File: src/rtl/simon_round_engine_if.sv
// Block-level bus for the SIMON round engine: plaintext input handshake,
// round-key stream, ciphertext output handshake and the busy status.
interface simon_round_engine_if #(
  parameter int N = 16
) ();

  // Plaintext block input
  logic         in_valid;
  logic         in_ready;
  logic [N-1:0] in_x;
  logic [N-1:0] in_y;

  // Round-key stream, one key per executed round
  logic         key_valid;
  logic         key_ready;
  logic [N-1:0] key;

  // Ciphertext output
  logic         out_valid;
  logic         out_ready;
  logic [N-1:0] out_x;
  logic [N-1:0] out_y;

  // Status
  logic         busy;

  // Upstream/downstream side: drives blocks, keys and output back-pressure.
  modport master (
    output in_valid, in_x, in_y,
    output key_valid, key,
    output out_ready,
    input  in_ready, key_ready, out_valid, out_x, out_y, busy
  );

  // Engine side.
  modport slave (
    input  in_valid, in_x, in_y,
    input  key_valid, key,
    input  out_ready,
    output in_ready, key_ready, out_valid, out_x, out_y, busy
  );

endinterface

File: src/rtl/simon_round_engine.sv
// Iterative SIMON encryption engine. One round per clock from registered
// x/y and the presented round key; IDLE -> RUN -> DONE control with
// valid/ready handshakes on the block input, key stream and ciphertext.
module simon_round_engine #(
  parameter int N      = 16,
  parameter int ROUNDS = 32
) (
  input  logic                   clk,
  input  logic                   rst_n,
  simon_round_engine_if.slave    bus
);

  // Round counter is wide enough for ROUNDS-1, never narrower than one bit.
  localparam int              RW       = (ROUNDS > 1) ? $clog2(ROUNDS) : 1;
  localparam logic [RW-1:0]   LAST_RND = RW'(ROUNDS - 1);

  typedef enum logic [1:0] {
    S_IDLE = 2'd0,
    S_RUN  = 2'd1,
    S_DONE = 2'd2
  } state_t;

  state_t        state;
  state_t        state_next;
  logic [N-1:0]  x;
  logic [N-1:0]  y;
  logic [N-1:0]  x_next;
  logic [N-1:0]  y_next;
  logic [RW-1:0] rnd;
  logic [RW-1:0] rnd_next;
  logic [N-1:0]  f_x;
  logic [N-1:0]  round_x;

  // Left rotations used by the SIMON round function.
  function automatic logic [N-1:0] rot1(input logic [N-1:0] v);
    return {v[N-2:0], v[N-1]};
  endfunction

  function automatic logic [N-1:0] rot2(input logic [N-1:0] v);
    return {v[N-3:0], v[N-1:N-2]};
  endfunction

  function automatic logic [N-1:0] rot8(input logic [N-1:0] v);
    return {v[N-9:0], v[N-1:N-8]};
  endfunction

  // Round function on the current x and the candidate new x for this round.
  always_comb begin
    f_x     = (rot1(x) & rot8(x)) ^ rot2(x);
    round_x = y ^ f_x ^ bus.key;
  end

  // Next-state, datapath-update and handshake decode for the control FSM.
  // NOTE: every signal assigned here gets a default first, so no path can
  // leave one unassigned and infer a latch.
  always_comb begin
    state_next    = state;
    x_next        = x;
    y_next        = y;
    rnd_next      = rnd;
    bus.in_ready  = 1'b0;
    bus.key_ready = 1'b0;
    bus.out_valid = 1'b0;
    bus.busy      = 1'b0;

    unique case (state)
      S_IDLE: begin
        bus.in_ready = 1'b1;
        if (bus.in_valid) begin
          x_next     = bus.in_x;
          y_next     = bus.in_y;
          rnd_next   = '0;
          state_next = S_RUN;
        end
      end

      S_RUN: begin
        bus.key_ready = 1'b1;
        bus.busy      = 1'b1;
        // Without a key the round simply does not happen: all state holds.
        if (bus.key_valid) begin
          x_next = round_x;
          y_next = x;
          if (rnd == LAST_RND) begin
            state_next = S_DONE;
          end else begin
            rnd_next = rnd + 1'b1;
          end
        end
      end

      S_DONE: begin
        bus.out_valid = 1'b1;
        bus.busy      = 1'b1;
        if (bus.out_ready) begin
          state_next = S_IDLE;
        end
      end

      default: begin
        state_next = S_IDLE;
      end
    endcase
  end

  // State, block and round-counter registers with synchronous reset.
  // NOTE: x/y are reset as well as the FSM, because out_x/out_y drive them
  // directly and must read zero straight after reset.
  // NOTE: sequential state uses non-blocking assignments so every register
  // samples the pre-edge values of the others (y takes the old x).
  always_ff @(posedge clk) begin
    if (!rst_n) begin
      state <= S_IDLE;
      x     <= '0;
      y     <= '0;
      rnd   <= '0;
    end else begin
      state <= state_next;
      x     <= x_next;
      y     <= y_next;
      rnd   <= rnd_next;
    end
  end

  assign bus.out_x = x;
  assign bus.out_y = y;

endmodule

File: src/flat_wrapper.sv
// flat-port wrapper written by rule: the top's interface ports become plain ports
module simon_round_engine_flat 
#(
  parameter int N      = 16,
  parameter int ROUNDS = 32
)
  (clk, rst_n, bus_in_valid, bus_in_x, bus_in_y, bus_key_valid, bus_key, bus_out_ready, bus_in_ready, bus_key_ready, bus_out_valid, bus_out_x, bus_out_y, bus_busy);
  simon_round_engine_if #(.N(N)) bus_i ();
  input  logic clk;
  input  logic rst_n;
  input wire logic [$bits(bus_i.in_valid)-1:0] bus_in_valid;
  input wire logic [$bits(bus_i.in_x)-1:0] bus_in_x;
  input wire logic [$bits(bus_i.in_y)-1:0] bus_in_y;
  input wire logic [$bits(bus_i.key_valid)-1:0] bus_key_valid;
  input wire logic [$bits(bus_i.key)-1:0] bus_key;
  input wire logic [$bits(bus_i.out_ready)-1:0] bus_out_ready;
  output wire logic [$bits(bus_i.in_ready)-1:0] bus_in_ready;
  output wire logic [$bits(bus_i.key_ready)-1:0] bus_key_ready;
  output wire logic [$bits(bus_i.out_valid)-1:0] bus_out_valid;
  output wire logic [$bits(bus_i.out_x)-1:0] bus_out_x;
  output wire logic [$bits(bus_i.out_y)-1:0] bus_out_y;
  output wire logic [$bits(bus_i.busy)-1:0] bus_busy;
  assign bus_i.in_valid = bus_in_valid;
  assign bus_i.in_x = bus_in_x;
  assign bus_i.in_y = bus_in_y;
  assign bus_i.key_valid = bus_key_valid;
  assign bus_i.key = bus_key;
  assign bus_i.out_ready = bus_out_ready;
  assign bus_in_ready = bus_i.in_ready;
  assign bus_key_ready = bus_i.key_ready;
  assign bus_out_valid = bus_i.out_valid;
  assign bus_out_x = bus_i.out_x;
  assign bus_out_y = bus_i.out_y;
  assign bus_busy = bus_i.busy;
  simon_round_engine #(.N(N), .ROUNDS(ROUNDS)) u_core (.clk(clk), .rst_n(rst_n), .bus(bus_i));
endmodule
File: config.mk
export PLATFORM = ihp-sg13g2
export DESIGN_NAME = simon_round_engine_flat
export DESIGN_NICKNAME = d
export VERILOG_FILES = /design/src/rtl/simon_round_engine_if.sv /design/src/rtl/simon_round_engine.sv /design/src/flat_wrapper.sv
export SDC_FILE = /design/constraint.sdc
export NUM_CORES = 1
export LEC_CHECK = 0
export ABC_AREA = 0
export BUFFER_PORTS_ARGS = -buffer_cell sg13g2_buf_4
export CORE_UTILIZATION = 55
export CTS_BUF_LIST = sg13g2_buf_8
export CTS_CLUSTER_DIAMETER = 50
export DETAILED_ROUTE_END_ITERATION = 12
export PLACE_DENSITY = 0.94
export SYNTH_ARGS = -nofsm -noshare
export SYNTH_HDL_FRONTEND = slang
export SYNTH_SLANG_ARGS = --single-unit
File: constraint.sdc
create_clock -name clk -period 1.3 [get_ports clk]
set_input_delay 0.195 -clock clk [delete_from_list [all_inputs] [get_ports clk]]
set_output_delay 0.195 -clock clk [all_outputs]
set_load 0.005 [all_outputs]
==> flow_summary_export.csv, run 1 <==
group,metric,value,unit
floorplan,start_util,0.563,
sta,slew_headroom,0.911,
critical_path,rr_worst_depth,6,
critical_path,critPathKind,"reg2reg",
critical_path,r2r_start,"u_core.state[0]",
synth,synth_common_cells,"nor2_1, dfrbpq_1, nand2_1",
synth,synth_area_per_cell,15.3,µm²
routing,routed_wl,12.3,mm
synth,ys.flop_type,"dfrbpq_1",
clock_tree,clock_tree.root_cell,"buf_8",
power_and_ir_drop,power_frac_comb,0.202,
grt,grt_max_degree,9,
finish,fin_util,0.749,
critical_path,reg2reg_slack,0.07,ns
finish,final_cells,476,
sta,rsz0062_at_grt,"no",
flow_run,cap_violations,0,
sta,final.setup.tns,0,ns
sta,worst_pin_slew,0.222,ns
synth,syn_inst,332,
clock_tree,worstSkewPairLatency,0.17,ns
floorplan,die_y,131,µm
synth,synth.distinct_cells,32,
finish,n_antenna_cell,0,
floorplan,die_w,131,µm
routing,drt_iter0_markers,213,
synth,yosys_register_bits,39,
grt,grt_pass1_vias,2722,
place,hpwl,10.0,mm
routing,antenna_left,0,
critical_path,end_kind,"flip-flop",
floorplan,die_area,17200,µm²
synth,synth_top_area_cell,"dfrbpq_1",
synth,synth_top_area_frac,0.376,
power_and_ir_drop,seqPwrFrac,0.552,
sta,fin_skew,0.00329,ns
clock_tree,clock-sinks,39,
critical_path,crit_fanout,8,
power_and_ir_drop,p_int,2.66,mW
sta,setup_ws,0.0683,ns
place,port_buffers,88,
place,place_area,6530,µm²
clock_tree,postCtsSetupBuffers,1,
routing,dr.pass1.iters,4,
clock_tree,cts.repair.resized,0,
power_and_ir_drop,switching_share,0.208,
clock_tree,cts_hold_buffers,0,
finish,drive_gt1_frac,0.227,
power_and_ir_drop,p_per_area,496,nW/µm²
power_and_ir_drop,p_leak,194,nW
grt,grt_first_pass_wirelength,18.9,mm
clock_tree,tritoncts,"built",
critical_path,worstPathArrival,1.27,ns
critical_path,r2r_end,"u_core.bus.out_x[5]",
worst_hold_path,hold_path.startpoint,"rst_n",
finish,fin_area,6760,µm²
synth,yosysSeqAreaShare,0.376,
routing,drc_errors,0,
finish,num-fill-cells,399,
sta,finalSetupViolations,0,
routing,post_drt_via_cell_ratio,5.63,
synth,yosys-top-cells-area,"dfrbpq_1, mux2_1, nor2_1",
floorplan,fp-row-count,25,
place,place_inst,465,
place,place_worst_setup_slack,0.0828,ns
power_and_ir_drop,power_switching,696,µW
critical_path,startpoint_type,"flip-flop",
power_and_ir_drop,ir_drop,0.00443,V
finish,area.growth.synth_to_final,33.0,%
power_and_ir_drop,p_total,3.35,mW
synth,synthesis.area,5080,µm²
grt,grt_usage,0.0995,
sta,finalHoldViolations,0,
finish,layout.nets,530,
worst_hold_path,min_to,"u_core.state[1]",
sta,max_freq,812,MHz
synth,yosys.cell_count.top_type,"nor2_1",
grt,antenna_found_initial,0,
sta,drv_slew,0,
place,place_congestion,0.532,
sta,drv_fanout,0,
grt,grt_overflow_total,0,
worst_hold_path,min_path_type,"in2reg",
routing,vias,2681,
outcome,status,"complete, no violations",
sta,min_period,1.23,ns
clock_tree,clk_pin_slew_worst_paths,0.02,ns
synth,ys_warn_count,1,
power_and_ir_drop,pwr-share-clk,0.247,
routing,wire_per_inst,25.8,µm
clock_tree,cts_buffer_depth,2,
sta,whs,0.174,ns
clock_tree,cts_buffers,9,
sta,timing.final.crit_share,0.947,
worst_hold_path,min_path_cells,2,
floorplan,design.core.area,9030,µm²
floorplan,io_pins,89,
clock_tree,h-tree-depth,3,
floorplan,n_tap_cell,0,
critical_path,cp.required,1.34,ns
flip-flops by register name (all words and copies together) (netlist names):
register / cells
u_core.bus.out_x: 16
u_core.bus.out_y: 16
u_core.rnd: 5
u_core.state: 2
layer usage:
layer   GRT usage  wire length (µm)  vias up
Metal5          0                 0        -
Metal4    0.00247               620        0
Metal3      0.147              5250      117
Metal2      0.264              6420     1176
Metal1          -                 -     1388
how the worst max path moves through the flow:
stage / from / to / slack (ns) / cells past startpoint
final: u_core.state[0] / u_core.bus.out_x[5] / 0.07 / 6
after global routing: u_core.state[0] / u_core.bus.out_x[5] / 0.0006 / 6
after CTS: u_core.state[0] / u_core.bus.out_x[5] / 0.08 / 6
after detailed placement: u_core.state[0] / u_core.bus.out_x[5] / 0.08 / 6
after global placement: u_core.state[0] / u_core.bus.out_x[5] / 0.15 / 6
after floorplan: u_core.state[1] / u_core.bus.out_y[12] / 0.41 / 6
power groups by stage:
stage               Sequential (mW)  Clock, mW  Combinational [mW]
floorplan                      1.83          0               0.414
global placement               1.86          0               0.647
detailed placement             1.86          0               0.668
CTS                            1.85      0.839               0.675
global route                   1.86      0.887               0.734
finish                         1.85      0.827               0.676
cells in the final DEF (no fill, tap or decap), types with 21 or more instances in the layout:
cell type and n:
and2_1 21, buf_1 21, mux2_1 32, a21oi_1 22, buf_4 88, nand2b_1 22
tiehi 39, nand2_1 33, dfrbpq_1 39, nor2_1 50
cell type report:
| cell class | instances | area (µm²) | area share |
|---|---|---|---|
| Inverter | 6 | 39.9 | 0.00590 |
| Clock inverter | 1 | 5.44 | 0.000805 |
| Multi-Input combinational cell | 268 | 2810 | 0.415 |
| Tie cell | 39 | 283 | 0.0419 |
| Timing Repair Buffer | 114 | 1500 | 0.222 |
| Clock buffer | 9 | 212 | 0.0314 |
| Sequential cell | 39 | 1910 | 0.283 |
critical path: stages, from the launching register on:
cell and delay, ns:
dfrbpq_1 0.23, buf_2 0.14, mux2_2 0.23, a21oi_2 0.12
buf_1 0.20, nand2_1 0.12, o21ai_1 0.06
kinds of logic after synthesis:
| kind of cell | count (synthesis) | share of synthesized area |
|---|---|---|
| AND/OR/NAND/NOR | 158 | 0.258 |
| buffers and inverters | 24 | 0.0710 |
| multiplexers | 33 | 0.118 |
| flip-flops | 39 | 0.376 |
| AO/OA/AOI/OAI | 45 | 0.0839 |
| XOR/XNOR | 32 | 0.0914 |
| other | 1 | 0.00143 |
(Power assumes the default switching activity.)
==> inputs of run 2 (changes only) <==
--- a/config.mk
+++ b/config.mk
@@ -7,11 +7,12 @@
 export LEC_CHECK = 0
 export ABC_AREA = 0
 export BUFFER_PORTS_ARGS = -buffer_cell sg13g2_buf_4
-export CORE_UTILIZATION = 55
+export CORE_UTILIZATION = 50
 export CTS_BUF_LIST = sg13g2_buf_8
 export CTS_CLUSTER_DIAMETER = 50
 export DETAILED_ROUTE_END_ITERATION = 12
-export PLACE_DENSITY = 0.94
+export PLACE_DENSITY = 0.88
+export SLEW_MARGIN = 15
 export SYNTH_ARGS = -nofsm -noshare
 export SYNTH_HDL_FRONTEND = slang
 export SYNTH_SLANG_ARGS = --single-unit
==> constraint.sdc (replaced) <==
create_clock -name clk -period 1.4 [get_ports clk]
set_input_delay 0.21 -clock clk [delete_from_list [all_inputs] [get_ports clk]]
set_output_delay 0.21 -clock clk [all_outputs]
set_load 0.005 [all_outputs]
==> run 2 against run 1 <==
  * Clock power is 7.1% lower
  * Non-clock buffer count is 1 higher
  * First-iteration DRC count down 14%
  * Cell count increased by 0.21%
  * Routed wire length up 0.44%
  * Global-route usage fell by 0.56 points
  * Clock skew fell by 0.00087 ns
  * Sequential cell count unchanged
  * Worst setup slack better by 0.078 ns
  * Count of clock-buffer cells in the layout unchanged
  * Register-to-register slack better by 0.09 ns
  * Critical path type is now reg2out
  * Largest cell class unchanged
==> flow_summary_export.csv, run 2 (same netlist as run 1, synthesis figures left out) <==
group,metric,value,unit
sta,finalSetupViolations,0,
power_and_ir_drop,p_leak,239,nW
clock_tree,cts_buffer_depth,2,
finish,mostFrequentLayoutCell,"buf_4",
clock_tree,cts_buffers,9,
sta,min_period,1.25,ns
grt,grt_pass1_vias,2730,
power_and_ir_drop,ir_drop,0.00441,V
grt,grt_overflow_total,0,
finish,drive_gt1_frac,0.220,
sta,slew_headroom,0.905,
grt,grt_usage,0.0939,
outcome,status,"complete, no violations",
sta,fin_skew,0.00242,ns
finish,final_cell_mix,"buf_4, nor2_1, dfrbpq_1, tiehi, nand2_1",
sta,drv_fanout,0,
finish,num-fill-cells,503,
clock_tree,clk_pin_slew_worst_paths,0.03,ns
power_and_ir_drop,p_per_area,461,nW/µm²
routing,wl_metal3,5.35,mm
critical_path,cp_slowest_cell,"nand2b_2",
floorplan,die_y,136,µm
clock_tree,clock_tree.root_cell,"buf_8",
flow_run,cap_violations,0,
routing,dr.pass1.iters,4,
critical_path,crit_chain,"nand2b_2 > inv_4 > buf_1 > or2_1 > buf_4",
clock_tree,h-tree-depth,3,
floorplan,n_tap_cell,0,
routing,wl_metal4,661,µm
critical_path,crit_family,"simple AND/OR/NAND/NOR gates",
routing,post_drt_via_cell_ratio,5.57,
sta,worst_pin_slew,0.238,ns
critical_path,cp.required,1.19,ns
place,place_congestion,0.512,
critical_path,crit_fanout,8,
sta,timing.final.crit_share,0.895,
clock_tree,tritoncts,"built",
finish,seq_area,1910,µm²
sta,drv_slew,0,
grt,antenna_found_initial,0,
finish,n_antenna_cell,0,
clock_tree,worstSkewPairLatency,0.17,ns
finish,layout.nets,531,
routing,drc_errors,0,
clock_tree,clock-sinks,39,
finish,area.growth.synth_to_final,32.5,%
sta,rsz0062_at_grt,"no",
critical_path,max_stage_delay,0.23,ns
finish,fin_util,0.683,
floorplan,fp-row-count,26,
floorplan,die_w,136,µm
floorplan,die_area,18500,µm²
clock_tree,postCtsSetupBuffers,0,
routing,vias,2656,
floorplan,design.core.area,9860,µm²
routing,wl_metal2,6.33,mm
place,hpwl,10.0,mm
floorplan,start_util,0.516,
routing,routed_wl,12.3,mm
routing,drt_iter0_markers,183,
grt,grt_max_degree,9,
routing,wire_per_inst,25.9,µm
finish,multi_input_area,2810,µm²
critical_path,critPathKind,"reg2out",
sta,finalHoldViolations,0,
critical_path,end_kind,"output pin",
worst_hold_path,min_path_type,"in2reg",
critical_path,worstPathArrival,1.04,ns
critical_path,startpoint_type,"flip-flop",
routing,antenna_left,0,
grt,grt_first_pass_wirelength,18.8,mm
routing,topRoutingLayerUsed,"Metal4",
sta,final.setup.tns,0,ns
floorplan,io_pins,89,
sta,max_freq,798,MHz
critical_path,cp_num_buf_inv,3,
place,port_buffers,88,
-- run 2: worst paths after layout --
path	from	to	slack [ns]	depth (start not counted)
setup / recovery	u_core.state[1]	bus_busy	0.15	5
hold reg to reg	u_core.rnd[4]	u_core.rnd[4]	0.34	2
hold / removal	rst_n	u_core.state[1]	0.19	2
setup reg to reg	u_core.state[0]	u_core.bus.out_x[12]	0.16	6
-- run 2: where the power goes --
group	switching, mW	total [mW]	internal [mW]
combinational	0.254	0.616	0.362
sequential	0.0954	1.72	1.62
clock	0.294	0.768	0.473
-- run 2: routing by layer --
| metal | vias to the layer above | track usage |
|---|---|---|
| Metal5 | - | 0 |
| Metal2 | 1163 | 0.248 |
| Metal3 | 109 | 0.139 |
| Metal1 | 1384 | - |
| Metal4 | 0 | 0.00230 |
-- run 2: per-stage QoR --
step / instance area (µm²) / cells / hold slack [ns] / total power, mW / setup WS [ns]
2_1_floorplan: 5360 / 370 / 0.289 / 2.08 / 0.513
3_3_place_gp: 6510 / 467 / 0.308 / 2.32 / 0.233
3_5_place_dp: 6510 / 467 / 0.331 / 2.34 / 0.192
4_1_cts: 6730 / 477 / 0.182 / 3.12 / 0.0667
5_1_grt: 6740 / 477 / 0.177 / 3.23 / 0.0237
6_report: 6740 / 477 / 0.194 / 3.10 / 0.146
-- run 2: area by class of cell --
class,count,area share
timing repair buffer,115,0.219
clock inverter,1,0.000808
sequential,39,0.284
clock buffer,9,0.0315
tie,39,0.0420
inverter,6,0.00593
multi-input combinational,268,0.417
-- run 2: repair_timing --
action,4_1_cts,5_1_grt
hold buffers,0,0
setup endpoints to repair,0,1
gates resized for setup,0,1
==> inputs of run 3 (changes only) <==
--- a/config.mk
+++ b/config.mk
@@ -11,7 +11,7 @@
 export CTS_BUF_LIST = sg13g2_buf_8
 export CTS_CLUSTER_DIAMETER = 50
 export DETAILED_ROUTE_END_ITERATION = 12
-export PLACE_DENSITY = 0.88
+export PLACE_DENSITY = 0.8
 export SLEW_MARGIN = 15
 export SYNTH_ARGS = -nofsm -noshare
 export SYNTH_HDL_FRONTEND = slang
==> constraint.sdc (replaced) <==
create_clock -name clk -period 1.49 [get_ports clk]
set_input_delay 0.2235 -clock clk [delete_from_list [all_inputs] [get_ports clk]]
set_output_delay 0.2235 -clock clk [all_outputs]
set_load 0.005 [all_outputs]
==> run 3 against run 2 <==
  * Clock power is 5.1% lower
  * Highest routed layer is now Metal5
  * Hold slack improved by 0.012 ns
  * First-iteration DRC count is 41% lower
  * Largest power group unchanged
  * Largest cell class unchanged
  * Critical path depth is 1 higher
  * Die area unchanged
  * Cell count decreased by 0.84%
==> flow_summary_export.csv, run 3 (same netlist as run 1, synthesis figures left out) <==
group,metric,value,unit
outcome,status,"complete, no violations",
grt,grt_overflow_total,0,
routing,wire_per_inst,25.1,µm
critical_path,r2r_start,"u_core.state[0]",
floorplan,fp-row-count,26,
routing,drt_iter0_markers,108,
clock_tree,tritoncts,"built",
sta,min_period,1.25,ns
finish,fin_util,0.680,
floorplan,n_tap_cell,0,
critical_path,rr_worst_depth,6,
sta,rsz0062_at_grt,"no",
worst_hold_path,min_path_cells,2,
sta,finalSetupViolations,0,
floorplan,io_pins,89,
floorplan,die_area,18500,µm²
finish,n_antenna_cell,0,
critical_path,worstPathArrival,1.28,ns
finish,area.growth.synth_to_final,31.9,%
grt,grt_pass1_vias,2710,
critical_path,end_kind,"flip-flop",
clock_tree,cts_buffer_depth,2,
sta,drv_fanout,0,
sta,finalHoldViolations,0,
worst_hold_path,hold_path.startpoint,"rst_n",
sta,fin_skew,0.00219,ns
grt,use_metal4,0.00307,
sta,worst_pin_slew,0.293,ns
grt,antenna_found_initial,0,
finish,drive_gt1_frac,0.222,
routing,dr.pass1.iters,4,
critical_path,cp.required,1.53,ns
floorplan,start_util,0.516,
grt,grtUsagemetal3,0.141,
sta,timing.final.crit_share,0.836,
critical_path,startpoint_type,"flip-flop",
power_and_ir_drop,ir_drop,0.00770,V
grt,grt_max_degree,9,
place,hpwl,9.58,mm
finish,num-fill-cells,492,
worst_hold_path,min_to,"u_core.state[1]",
grt,grtUsagemetal2,0.227,
finish,mostFrequentLayoutCell,"buf_4",
place,port_buffers,88,
finish,final_cell_mix,"buf_4, nor2_1, dfrbpq_1, tiehi, nand2_1",
routing,drc_errors,0,
finish,seq_area,1910,µm²
flow_run,cap_violations,0,
floorplan,die_y,136,µm
clock_tree,worstSkewPairLatency,0.17,ns
critical_path,r2r_end,"u_core.bus.out_x[15]",
clock_tree,clock_tree.root_cell,"buf_8",
clock_tree,clock-sinks,39,
grt,grt_usage,0.0902,
routing,routed_wl,11.9,mm
floorplan,design.core.area,9860,µm²
sta,slew_headroom,0.883,
routing,vias,2627,
clock_tree,clk_pin_slew_worst_paths,0.03,ns
power_and_ir_drop,p_leak,243,nW
clock_tree,cts_hold_buffers,0,
grt,grt-busiest-layer,"Metal2",
critical_path,reg2reg_slack,0.24,ns
power_and_ir_drop,p_total,2.91,mW
place,place_congestion,0.524,
sta,final.setup.tns,0,ns
grt,grt_first_pass_wirelength,18.3,mm
finish,layout.nets,527,
place,place_area,6490,µm²
routing,post_drt_via_cell_ratio,5.55,
power_and_ir_drop,p_per_area,435,nW/µm²
clock_tree,cts_buffers,9,
sta,drv_slew,0,
finish,multi_input_area,2810,µm²
routing,antenna_left,0,
sta,max_freq,803,MHz
critical_path,crit_fanout,7,
critical_path,critPathKind,"reg2reg",
clock_tree,h-tree-depth,3,
worst_hold_path,min_path_type,"in2reg",
floorplan,die_w,136,µm
clock_tree,postCtsSetupBuffers,0,
finish,fin_area,6700,µm²
clock_tree,cts.repair.resized,0,
run 3: cell count changes in the layout (fill, tap and decap cells not counted):
cell      delta
buf_1        -5
buf_2        +1
nand2b_1     +1
nand2b_2     -1
run 3: through the flow:
step / hold slack, ns / cells / worst slack, ns
floorplan: 0.289 / 370 / 0.603
global placement: 0.308 / 463 / 0.322
detailed placement: 0.321 / 463 / 0.282
CTS: 0.199 / 473 / 0.261
global route: 0.196 / 473 / 0.152
finish: 0.206 / 473 / 0.245
run 3: layout make-up:
| type | count | area share |
|---|---|---|
| repair buffers | 111 | 0.216 |
| clock inverters | 1 | 0.000812 |
| flip-flops and latches | 39 | 0.285 |
| tie cells | 39 | 0.0422 |
| clock buffers | 9 | 0.0317 |
| inverters | 6 | 0.00595 |
| multi-input cells | 268 | 0.418 |
run 3: worst max path at each step:
stage | from | endpoint | depth (start not counted)
floorplan | u_core.state[1] | u_core.bus.out_y[12] | 6
global placement | u_core.state[0] | u_core.bus.out_x[3] | 6
detailed placement | u_core.state[0] | u_core.bus.out_x[15] | 6
CTS | u_core.state[0] | u_core.bus.out_x[15] | 6
global route | u_core.state[0] | u_core.bus.out_x[3] | 6
finish | u_core.state[0] | u_core.bus.out_x[15] | 6
run 3: power by group:
part | switching [mW] | total [mW] | internal, mW
clock | 0.284 | 0.729 | 0.445
sequential | 0.0869 | 1.61 | 1.53
combinational | 0.233 | 0.572 | 0.338
run 3: critical path, stage by stage (launching register included):
cell,delay (ns)
dfrbpq_1,0.21
buf_1,0.14
nor2b_1,0.26
buf_2,0.20
a21oi_1,0.09
nand2b_1,0.10
o21ai_1,0.11
run 3: layer usage:
metal | wire [µm] | part of all wire
Metal5 | 36 | 0.0030
Metal4 | 378 | 0.032
Metal3 | 5220 | 0.44
Metal2 | 6240 | 0.53
